### src/rtl/fifo_read_ctrl_if.sv
// rtl/fifo_read_ctrl_if.sv - consumer-side first-word-fall-through handshake of the FIFO read controller
//
// Signals:
//   dout        head-of-buffer data
//   dout_valid  dout holds a valid word
//   dout_ready  consumer accepts the head word this cycle
// Modports:
//   master  the read controller (drives dout/dout_valid)
//   slave   the consumer (drives dout_ready)
interface fifo_read_ctrl_if #(
  parameter int DATA_W = 8
) ();
  logic [DATA_W-1:0] dout;
  logic              dout_valid;
  logic              dout_ready;

  modport master (
    output dout,
    output dout_valid,
    input  dout_ready
  );

  modport slave (
    input  dout,
    input  dout_valid,
    output dout_ready
  );
endinterface

### src/rtl/fifo_read_ctrl.sv
// rtl/fifo_read_ctrl.sv - read-domain controller for the async FIFO
//
// Owns the read pointer, decodes the synchronized Gray write pointer, issues
// synchronous RAM reads and serves a 2-entry first-word-fall-through buffer.
//
// Ports:
//   read_clk         read-domain clock (posedge)
//   rst              synchronous active-high reset
//   synch_write_ptr  Gray write pointer already synchronized into read_clk
//   mem_rd_en        RAM read strobe
//   mem_rd_addr      RAM read address
//   mem_rd_data      RAM data, valid the cycle after mem_rd_en
//   read_ptr_gray    registered Gray read pointer for the write domain
//   rd_if            consumer handshake (dout / dout_valid / dout_ready)
//   empty            no word presented to the consumer
//   almost_empty     registered, rd_level <= AE_THRESH
//   rd_level         registered count of unread words (RAM + buffered + in flight)
//   underflow        sticky, dout_ready seen while empty (FIFO_RD_UNDERFLOW_FLAG_EN only)
//   underflow_cnt    saturating count of those events (FIFO_RD_UNDERFLOW_FLAG_EN only)
//
// Optional feature macro: FIFO_RD_UNDERFLOW_FLAG_EN
module fifo_read_ctrl #(
  parameter int ADDR_W    = 3,
  parameter int DATA_W    = 8,
  parameter int AE_THRESH = 1
) (
  input  logic              read_clk,
  input  logic              rst,
  input  logic [ADDR_W:0]   synch_write_ptr,
  output logic              mem_rd_en,
  output logic [ADDR_W-1:0] mem_rd_addr,
  input  logic [DATA_W-1:0] mem_rd_data,
  output logic [ADDR_W:0]   read_ptr_gray,
  fifo_read_ctrl_if.master  rd_if,
  output logic              empty,
  output logic              almost_empty,
  output logic [ADDR_W+1:0] rd_level
`ifdef FIFO_RD_UNDERFLOW_FLAG_EN
  ,
  output logic              underflow,
  output logic [7:0]        underflow_cnt
`endif
);

  localparam logic [ADDR_W+1:0] AE_LVL = AE_THRESH[ADDR_W+1:0];

  logic [ADDR_W:0]   rd_ptr_bin;
  logic [ADDR_W:0]   rd_ptr_inc;
  logic [ADDR_W:0]   wr_bin;
  logic [ADDR_W:0]   mem_avail;
  logic              mem_empty;

  logic [1:0]        held;
  logic [1:0]        held_after_pop;
  logic [1:0]        held_next;
  logic              inflight;
  logic              dout_valid;
  logic              pop;
  logic [2:0]        occ;

  logic [DATA_W-1:0] head;
  logic [DATA_W-1:0] skid;
  logic [DATA_W-1:0] head_next;
  logic [DATA_W-1:0] skid_next;

  logic [ADDR_W+1:0] rd_level_next;

  // Gray to binary: bit i is the XOR of all Gray bits at or above i.
  always_comb begin
    wr_bin = '0;
    for (int i = 0; i <= ADDR_W; i++) begin
      wr_bin[i] = ^(synch_write_ptr >> i);
    end
  end

  assign mem_avail = wr_bin - rd_ptr_bin;
  assign mem_empty = (mem_avail == '0);

  assign dout_valid = (held != 2'd0);
  assign pop        = dout_valid & rd_if.dout_ready;

  // Slots committed after this edge: buffered words plus the one returning
  // from RAM, minus the one leaving. A new read is only issued if it will
  // find a free slot when its data returns.
  assign occ       = {1'b0, held} + {2'b00, inflight} - {2'b00, pop};
  assign mem_rd_en = !rst & !mem_empty & (occ < 3'd2);

  assign mem_rd_addr = rd_ptr_bin[ADDR_W-1:0];
  assign rd_ptr_inc  = rd_ptr_bin + (ADDR_W+1)'(1);

  // Buffer next state: pop shifts skid into head, then returning data lands
  // in the first free slot after the pop.
  always_comb begin
    held_after_pop = held - {1'b0, pop};
    head_next      = head;
    skid_next      = skid;
    if (pop) begin
      head_next = skid;
    end
    if (inflight) begin
      if (held_after_pop == 2'd0) begin
        head_next = mem_rd_data;
      end else begin
        skid_next = mem_rd_data;
      end
    end
    held_next = held_after_pop + {1'b0, inflight};
  end

  // The issue decrements mem_avail and sets inflight by the same amount, so
  // the unread total reduces to current mem_avail plus next buffer fill.
  assign rd_level_next = {1'b0, mem_avail} + {{ADDR_W{1'b0}}, held_next};

  always_ff @(posedge read_clk) begin
    if (rst) begin
      rd_ptr_bin    <= '0;
      read_ptr_gray <= '0;
      inflight      <= 1'b0;
      held          <= 2'd0;
      head          <= '0;
      skid          <= '0;
      rd_level      <= '0;
      almost_empty  <= 1'b1;
    end else begin
      if (mem_rd_en) begin
        rd_ptr_bin    <= rd_ptr_inc;
        read_ptr_gray <= rd_ptr_inc ^ (rd_ptr_inc >> 1);
      end
      inflight     <= mem_rd_en;
      held         <= held_next;
      head         <= head_next;
      skid         <= skid_next;
      rd_level     <= rd_level_next;
      almost_empty <= (rd_level_next <= AE_LVL);
      assert (!(inflight && (held_after_pop == 2'd2)));
    end
  end

  assign rd_if.dout       = head;
  assign rd_if.dout_valid = dout_valid;
  assign empty            = !dout_valid;

`ifdef FIFO_RD_UNDERFLOW_FLAG_EN
  logic uf_event;
  assign uf_event = rd_if.dout_ready & !dout_valid;

  always_ff @(posedge read_clk) begin
    if (rst) begin
      underflow     <= 1'b0;
      underflow_cnt <= 8'd0;
    end else begin
      if (uf_event) begin
        underflow <= 1'b1;
        if (underflow_cnt != 8'hFF) begin
          underflow_cnt <= underflow_cnt + 8'd1;
        end
      end
    end
  end
`endif

endmodule

### src/flat_wrapper.sv
// flat-port wrapper written by rule: the top's interface ports become plain ports
module fifo_read_ctrl_flat 
#(
  parameter int ADDR_W    = 3,
  parameter int DATA_W    = 8,
  parameter int AE_THRESH = 1
)
  (read_clk, rst, synch_write_ptr, mem_rd_en, mem_rd_addr, mem_rd_data, read_ptr_gray, empty, almost_empty, rd_level, rd_if_dout, rd_if_dout_valid, rd_if_dout_ready);
  fifo_read_ctrl_if #(.DATA_W(DATA_W)) rd_if_i ();
  input  logic read_clk;
  input  logic rst;
  input  logic [ADDR_W:0] synch_write_ptr;
  output logic mem_rd_en;
  output logic [ADDR_W-1:0] mem_rd_addr;
  input  logic [DATA_W-1:0] mem_rd_data;
  output logic [ADDR_W:0] read_ptr_gray;
  output logic empty;
  output logic almost_empty;
  output logic [ADDR_W+1:0] rd_level;
  output wire logic [$bits(rd_if_i.dout)-1:0] rd_if_dout;
  output wire logic [$bits(rd_if_i.dout_valid)-1:0] rd_if_dout_valid;
  input wire logic [$bits(rd_if_i.dout_ready)-1:0] rd_if_dout_ready;
  assign rd_if_dout = rd_if_i.dout;
  assign rd_if_dout_valid = rd_if_i.dout_valid;
  assign rd_if_i.dout_ready = rd_if_dout_ready;
  fifo_read_ctrl #(.ADDR_W(ADDR_W), .DATA_W(DATA_W), .AE_THRESH(AE_THRESH)) u_core (.read_clk(read_clk), .rst(rst), .synch_write_ptr(synch_write_ptr), .mem_rd_en(mem_rd_en), .mem_rd_addr(mem_rd_addr), .mem_rd_data(mem_rd_data), .read_ptr_gray(read_ptr_gray), .rd_if(rd_if_i), .empty(empty), .almost_empty(almost_empty), .rd_level(rd_level));
endmodule
### config.mk
export PLATFORM = ihp-sg13g2
export DESIGN_NAME = fifo_read_ctrl_flat
export DESIGN_NICKNAME = d
export VERILOG_FILES = /design/src/rtl/fifo_read_ctrl_if.sv /design/src/rtl/fifo_read_ctrl.sv /design/src/flat_wrapper.sv
export SDC_FILE = /design/constraint.sdc
export NUM_CORES = 1
export LEC_CHECK = 0
export ABC_AREA = 1
export BUFFER_PORTS_ARGS = -buffer_cell sg13g2_buf_2
export CAP_MARGIN = 20
export CORE_UTILIZATION = 49
export DETAILED_ROUTE_END_ITERATION = 10
export GPL_TIMING_DRIVEN = 0
export HOLD_SLACK_MARGIN = 0.1
export PLACE_DENSITY = 0.82
export SYNTH_ARGS = -nofsm -noshare
export SYNTH_HDL_FRONTEND = slang
export SYNTH_SLANG_ARGS = --single-unit
### constraint.sdc
create_clock -name read_clk -period 1.5 [get_ports read_clk]
set_input_delay 0.15 -clock read_clk [delete_from_list [all_inputs] [get_ports read_clk]]
set_output_delay 0.15 -clock read_clk [all_outputs]
set_load 0.005 [all_outputs]
Word level (Yosys, flattened, before mapping)

Cells that the tools add are included.

Bitwise gates (word level): 5
$lt $le $gt $ge: 2
Reductions and logical operators: 11
Mux-type cells: 3
$add $sub $neg: 7

Operators by type and width:

| cell                | count |
|---|---|
| $mux 8              | 3 |
| $reduce_xor 4->1    | 4 |
| $add 4x2->5         | 1 |
| $le 5x1->1 const B  | 1 |
| $add 4x1->4 const B | 1 |
| $logic_not 4->1     | 1 |
| $sub 4x4->4         | 1 |
| $xor 4x3->4         | 1 |
| $add 2x1->3         | 1 |
| $and 1x1->1         | 3 |
| $logic_not 1->1     | 3 |
| $lt 3x2->1 const B  | 1 |
| $sub 3x1->3         | 1 |
| $add 2x1->2         | 1 |
| $logic_not 2->1     | 1 |
| $reduce_and 2->1    | 1 |
| $reduce_bool 2->1   | 1 |
| $sub 2x1->2         | 1 |
| $not 1->1           | 1 |

Word-level logic and storage cells: 36
Input bits: 15
Output and inout bits: 24
Register bits: 33

Logic depth before layout (Yosys ltp)

Gate-level depths: netlist of run 1.

Depth in word-level cells: 6
Gate-level depth with buffers: 18
Mapped depth without buffers: 18

Worst setup path before layout of run 1

No wires, ideal clock.

Kind: register to register
From: register u_core.held[0]
To: register u_core.rd_level[3]
Stages on the path, launching flop included: 16
Setup time: 119 ps
Setup slack: 98 ps
Path buffers: 0
Required time: 1,381 ps
Clock period less this slack: 1,402 ps
Data arrival time: 1,283 ps
Cell sequence: dfrbpq_1 > nor2_2 > nor2_2 > inv_4 > o21ai_1 > nand2_2 > xor2_1 > inv_2 > nor2_1 > inv_1 > nand2_1 > nor2b_2 > nor2_2 > nor2_2 > nand2_1 > nor2b_1

Longest elaborated chain between the ends: 5

Ends and longest elaborated chain:

| item                     | line                  | text |
|---|---|---|
| start: declaration       | fifo_read_ctrl.sv:53  | `logic [1:0] held;` |
| start signal: assignment | fifo_read_ctrl.sv:130 | `held <= held_next;` |
| $reduce_bool 2->1        | fifo_read_ctrl.sv:79  | `assign dout_valid = (held != 2'd0);` |
| $and 1x1->1              | fifo_read_ctrl.sv:80  | `assign pop = dout_valid & rd_if.dout_ready;` |
| $sub 2x1->2 *            | fifo_read_ctrl.sv:94  | `held_after_pop = held - {1'b0, pop};` |
| $add 2x1->2 *            | fifo_read_ctrl.sv:107 | `held_next = held_after_pop + {1'b0, inflight};` |
| $add 4x2->5 *            | fifo_read_ctrl.sv:112 | `assign rd_level_next = {1'b0, mem_avail} + {{ADDR_W{1'b0}}, held_next};` |
| end signal: assignment   | fifo_read_ctrl.sv:133 | `rd_level <= rd_level_next;` |
| end: declaration         | fifo_read_ctrl.sv:37  | `output logic [ADDR_W+1:0] rd_level` |

Mark *: on every way between the ends. The rest lies on a longest branch, timed or not.
A chain may end at the register's enable or synchronous reset.

Worst setup path in the final report of run 1

Ends and elaborated chain as after synthesis.

==> flow_metrics.env, run 1 <==
export IMPL_overflow=0
export IMPL_place_inst=282
export IMPL_initial_utilization_pct=51.9
export IMPL_ant_nets=0
export IMPL_worstHoldPathType="primary input to register"
export IMPL_layout_nets=347
export IMPL_syn_area_mm2=0.00309
export IMPL_powerDensity_mw_per_mm2=753
export IMPL_cts_sinks=32
export IMPL_taps=0
export IMPL_grt_usage_pct=7.29
export IMPL_drt_pass1_iterations=4
export IMPL_clk_pin_slew_ns=0.04
export IMPL_grt_pass1_vias=1738
export IMPL_synthCells=206
export IMPL_fanout_violations=0
export IMPL_syn2layout_area_growth_pct=36.7
export IMPL_drt_metal2_wl_mm=3.67
export IMPL_finalPower_mw=3.18
export IMPL_io_pins=39
export IMPL_cts_tree="built"
export IMPL_wirelength_mm=6.31
export IMPL_port_buffers=38
export IMPL_holdPathStages=2
export IMPL_worst_ir_drop_vdd_v=0.00999
export IMPL_via_per_inst=5.07
export IMPL_final_cells=330
export IMPL_slowest_delay_ns=0.19
export IMPL_die_h_um=114
export IMPL_cts_buffers=9
export IMPL_path_cells="nor2_2, nor2_2, buf_8, inv_8, buf_8, o21ai_1, buf_2, nand2_2, xor2_1, inv_2, nor2_2, inv_2, nand2_2, nor2b_2, nor2_2, nor2_2, o21ai_1, nor2b_1"
export IMPL_ys_flop_type="dfrbpq_1"
export IMPL_startpoint_type="register"
export IMPL_max_cap_violations=0
export IMPL_wl_metal4_um=173
export IMPL_ys_seq_area_share_pct=50.8
export IMPL_ctsLongestPathBuffers=2
export IMPL_drt_iter0_drc=105
export IMPL_status="completed"
export IMPL_tns_ns=0
export IMPL_yosys_area_top_type_share_pct=50.8
export IMPL_fillers=291
export IMPL_grt_max_degree=9
export IMPL_rsz0062_at_grt="true"
export IMPL_finalHoldViolCount=0
export IMPL_max_freq_ghz=0.673
export IMPL_antenna_found_initial=0
export IMPL_hpwl_mm=4.28
export IMPL_die_w_um=114
export IMPL_cp_arrival_ns=1.58
export IMPL_htreeDepth=3
export IMPL_clock_latency_ns=0.22
export IMPL_place_gp_congestion=0.471
export IMPL_slew_headroom_pct=92.1
export IMPL_synth_cell_types=24
export IMPL_die_area_mm2=0.0131
export IMPL_place_area_mm2=0.00371
export IMPL_rows=20
export IMPL_num_antenna_cells=0
export IMPL_holdBufCountCts=0
export IMPL_wl_per_cell_um=19.1
export IMPL_cp_common_cell="nor2_2"
export IMPL_worstSetupEndpointType="register"
export IMPL_grt_pass1_wl_mm=10.4
export IMPL_required_ns=1.60
export IMPL_layout_drive_gt1_share_pct=26.1
export IMPL_fin_crit_sh_pct=99.1
export IMPL_synth_area_leader_cell="dfrbpq_1"
export IMPL_cp_slowest_cell="dfrbpq_2"
export IMPL_slew_violations=0
export IMPL_wl_metal3_mm=2.46
export IMPL_ys_warn_count=1
export IMPL_cts_root_buf="buf_4"
export IMPL_critPathMaxFanout=3
export IMPL_syn_avg_cell_area_um2=15.0
export IMPL_finalSetupViolations=0
export IMPL_clock_skew_ns=0.00711
export IMPL_drc_errors=0
export IMPL_worstMarginPinSlew_ns=0.199
export IMPL_ys_top_cells_by_area="dfrbpq_1 (51%), nand2_1 (7.5%), a21oi_1 (5.3%)"
export IMPL_ys_ff_latch=32
export IMPL_fin_crit_ns=1.49
export IMPL_ff2ff_path_depth=18
export IMPL_p_leak_nw=133
export IMPL_final_area_mm2=0.00422
export IMPL_vias=1673
export IMPL_core_area_mm2=0.00595
export IMPL_crit_type="register to register"
export IMPL_hold_ws_ns=0.111
-- placed cells by master (no fill, tap or decap), types with 2 or more instances in the layout --
master,synthesis,final
xor2_1,2,2
buf_8,0,3
buf_4,0,9
nor2b_1,5,5
o21ai_1,11,11
nor2_1,11,9
nand2b_1,4,4
and2_1,4,4
nor2_2,5,7
buf_1,4,44
inv_1,29,28
nand3_1,14,14
a221oi_1,8,8
nand2_1,32,28
tiehi,1,32
inv_2,2,3
buf_2,0,41
dfrbpq_1,32,28
nand2b_2,2,2
nand2_2,9,13
a21oi_1,18,18
xnor2_1,6,6
dfrbpq_2,0,4
-- metrics by stage --
step                      worst slack (ns)  utilization, %
after floorplan                     0.0981               -
after detailed placement            -0.279            62.3
after global placement             -0.0834            61.5
after CTS                          0.00284            70.2
final                               0.0133            70.9
after global routing                -0.101            70.9
-- worst paths after layout --
kind                                                  start                            end  slack [ns]
worst min-delay path                                    rst  u_core.rd_level[1]$_SDFF_PP0_        0.11
worst max-delay path              u_core.held[0]$_SDFF_PP0_  u_core.rd_level[3]$_SDFF_PP0_        0.01
worst min register to register  u_core.skid[7]$_SDFFE_PP0P_    u_core.skid[7]$_SDFFE_PP0P_        0.29
worst max register to register    u_core.held[0]$_SDFF_PP0_  u_core.rd_level[3]$_SDFF_PP0_        0.01
-- synth_stat cells (all sizes together), types with 2 or more instances --
| library cell | instances |
|---|---|
| nor2b | 6 |
| nand2b | 6 |
| nor3 | 2 |
| xnor2 | 6 |
| nand2 | 41 |
| xor2 | 2 |
| nand3 | 14 |
| and2 | 4 |
| nor2 | 16 |
| buf | 4 |
| inv | 33 |
| dfrbpq | 32 |
| o21ai | 11 |
| a221oi | 8 |
| a21oi | 18 |
-- metal layers --
layer / vias to the layer above / part of all wire [%] / track usage (%)
Metal2: 723 / 58 / 19.8
Metal1: 909 / - / -
Metal4: 0 / 2.7 / 0.516
Metal5: - / 0 / 0
Metal3: 41 / 39 / 10.1
-- timing repair --
item,in CTS,in global routing
setup endpoints to repair,9,15
setup buffers,39,11
cloned,0,0
resized for setup,13,11
pin swaps,14,13
-- power by group --
group / switching [mW] / internal (mW)
clock: 0.192 / 0.219
combinational: 0.600 / 0.558
sequential: 0.0982 / 1.51
total: 0.890 / 2.29
-- registers in the layout (all words and copies together) (netlist names) --
| signal | flops |
|---|---|
| u_core.rd_if.dout | 8 |
| u_core.skid | 8 |
| u_core.rd_level | 5 |
| u_core.rd_ptr_bin | 4 |
| u_core.read_ptr_gray | 3 |
| u_core.held | 2 |
| u_core.almost_empty | 1 |
| u_core.inflight | 1 |
-- kinds of logic (layout without fill, tap and decap cells) --
family / Yosys count / count (layout) / share of synthesized area [%]
AOI/OAI and AO/OA: 38 / 38 / 12.7
xor gates and xnor gates: 8 / 8 / 3.76
buffers and inverters: 37 / 130 / 7.23
DFF: 32 / 32 / 50.8
other: 1 / 32 / 0.235
and+or+nand+nor: 90 / 90 / 25.3
-- layout make-up --
cell class	count	area, um^2	share of cell area (%)
clock buffers	9	131	3.09
repair buffers	84	733	17.4
flip-flops and latches	32	1570	37.3
plain buffers	4	29.0	0.688
inverters	33	203	4.81
multi-input cells	136	1320	31.2
tie cells	32	232	5.50
-- worst max-delay path: cells and delay by family, from the launching register on --
kind                      cells  cell delay [ns]
AOI/OAI and AO/OA             2             0.16
DFF                           1             0.19
buffers and inverters         6             0.38
and+or+nand+nor               9             0.53
xor gates and xnor gates      1             0.11
Note: power is estimated with default switching activity, not from simulation.
==> inputs of run 2 (changes only) <==
CORE_UTILIZATION = 50   (was 49)
PLACE_DENSITY = 0.8   (was 0.82)
clock period = 1.85 ns   (was 1.5 ns; I/O delays follow)
==> flow_metrics.env, run 2 (same netlist as run 1, synthesis figures left out) <==
export IMPL_fin_ws_ns=0.202
export IMPL_vias=1453
export IMPL_drt_pass1_iterations=4
export IMPL_clock_latency_ns=0.22
export IMPL_grt_usage_pct=6.01
export IMPL_finalSetupViolations=0
export IMPL_max_freq_ghz=0.607
export IMPL_taps=0
export IMPL_drt_iter0_drc=50
export IMPL_slew_violations=0
export IMPL_cts_tree="built"
export IMPL_holdPathStages=2
export IMPL_wl_metal3_mm=2.32
export IMPL_fanout_violations=0
export IMPL_rows=20
export IMPL_startpoint_type="primary input"
export IMPL_required_ns=1.66
export IMPL_ant_nets=0
export IMPL_place_inst=282
export IMPL_grt_pass1_wl_mm=8.35
export IMPL_core_area_mm2=0.00591
export IMPL_rsz0062_at_grt="false"
export IMPL_die_w_um=114
export IMPL_slew_headroom_pct=90.2
export IMPL_drc_errors=0
export IMPL_cp_common_cell="nand2_2"
export IMPL_crit_type="primary input to output port"
export IMPL_die_h_um=114
export IMPL_htreeDepth=3
export IMPL_clock_skew_ns=0.00496
export IMPL_cp_slowest_cell="nand3_1"
export IMPL_worstMarginPinSlew_ns=0.247
export IMPL_place_ws_ns=0.0245
export IMPL_status="completed"
export IMPL_p_leak_nw=145
export IMPL_syn2layout_area_growth_pct=25.6
export IMPL_worstHoldPathType="primary input to register"
export IMPL_worstSetupEndpointType="output port"
export IMPL_powerDensity_mw_per_mm2=610
export IMPL_wl_per_cell_um=17.7
export IMPL_num_antenna_cells=0
export IMPL_wl_metal4_um=79
export IMPL_path_cells="buf_2, inv_2, nand2_2, nand3_1, nand2_2, nand2b_2, nand3_1, nand2_2, nand2_2, nand2_1, nand2_1, nand2_1, nand2_1, nand3_1, buf_2, nand2_2, inv_4, buf_2"
export IMPL_overflow=0
export IMPL_place_gp_congestion=0.473
export IMPL_tns_ns=0
export IMPL_cts_root_buf="buf_4"
export IMPL_fin_crit_sh_pct=89.1
export IMPL_grt_pass1_vias=1547
export IMPL_worst_ir_drop_vdd_v=0.00451
export IMPL_clk_pin_slew_ns=0.04
export IMPL_final_common_cell="buf_2"
export IMPL_via_per_inst=4.96
export IMPL_max_cap_violations=0
export IMPL_fin_crit_ns=1.65
export IMPL_place_area_mm2=0.00371
export IMPL_most_common_layout_cells="buf_2 (40), nand2_1 (32), tiehi (32)"
export IMPL_cts_sinks=32
export IMPL_highest_layer="Metal4"
export IMPL_die_area_mm2=0.0129
export IMPL_layout_drive_gt1_share_pct=24.9
export IMPL_ctsLongestPathBuffers=2
export IMPL_finalHoldViolCount=0
export IMPL_slowest_delay_ns=0.14
export IMPL_initial_utilization_pct=52.2
export IMPL_drt_metal2_wl_mm=2.80
export IMPL_port_buffers=38
export IMPL_wirelength_mm=5.20
export IMPL_cp_arrival_ns=1.46
export IMPL_critPathMaxFanout=8
export IMPL_antenna_found_initial=0
export IMPL_fillers=318
export IMPL_final_cells=293
export IMPL_layout_nets=310
export IMPL_final_core_utilization_pct=65.6
export IMPL_io_pins=39
export IMPL_cts_buffers=9
export IMPL_hpwl_mm=4.19
export IMPL_final_area_mm2=0.00388
export IMPL_grt_max_degree=9
export IMPL_ff2ff_path_depth=17
==> run 2: cell count changes in the layout (fill, tap and decap cells not counted), moves of 2 or more <==
cell / change
buf_1: -34
buf_8: -2
dfrbpq_1: +3
dfrbpq_2: -3
nand2_1: +4
nand2_2: -4
==> run 2: through the flow <==
stage               hold WS [ns]  power [mW]
global placement           0.276        2.00
floorplan                  0.241        1.77
detailed placement         0.280        2.03
global route               0.122        2.52
CTS                        0.129        2.37
finish                     0.140        2.37
==> run 2: path summary, 6_finish.rpt <==
kind                                                   from                             to  slack (ns)
worst max-delay path                     synch_write_ptr[3]                      mem_rd_en        0.20
worst min-delay path                                    rst  u_core.rd_level[0]$_SDFF_PP0_        0.14
worst max register to register    u_core.held[1]$_SDFF_PP0_  u_core.rd_level[3]$_SDFF_PP0_        0.22
worst min register to register  u_core.skid[4]$_SDFFE_PP0P_    u_core.skid[4]$_SDFFE_PP0P_        0.29
==> run 2: layer usage <==
| metal | vias up | global-route usage, % |
|---|---|---|
| Metal3 | 21 | 9.51 |
| Metal1 | 828 | - |
| Metal2 | 604 | 15.2 |
| Metal4 | 0 | 0 |
| Metal5 | - | 0 |
==> run 2: cell type report <==
class                           instances  area (um^2)  area share, %
Sequential cell                        32         1570           40.5
Timing Repair Buffer                   47          430           11.1
Buffer                                  4         29.0          0.748
Multi-Input combinational cell        136         1290           33.3
Clock buffer                            9          131           3.37
Inverter                               33          194           5.00
Tie cell                               32          232           5.99
==> run 2: worst max-delay path, delay by kind of cell <==
kind,cells,cell delay [ns]
simple gates,13,0.94
buf+inv,5,0.35
==> run 2: where the power goes <==
part           total (mW)  internal (mW)  switching, mW
Sequential           1.30           1.22         0.0790
Clock               0.331          0.177          0.154
Combinational       0.735          0.341          0.394
Total                2.37           1.74          0.626
==> run 2: what timing repair did <==
| action | 4_1_cts | 5_1_grt |
|---|---|---|
| hold buffers | 0 | 0 |
| setup endpoints to repair | 0 | 5 |
| resized for setup | 0 | 6 |
| hold endpoints to repair | 0 | 0 |
| setup buffers | 0 | 2 |
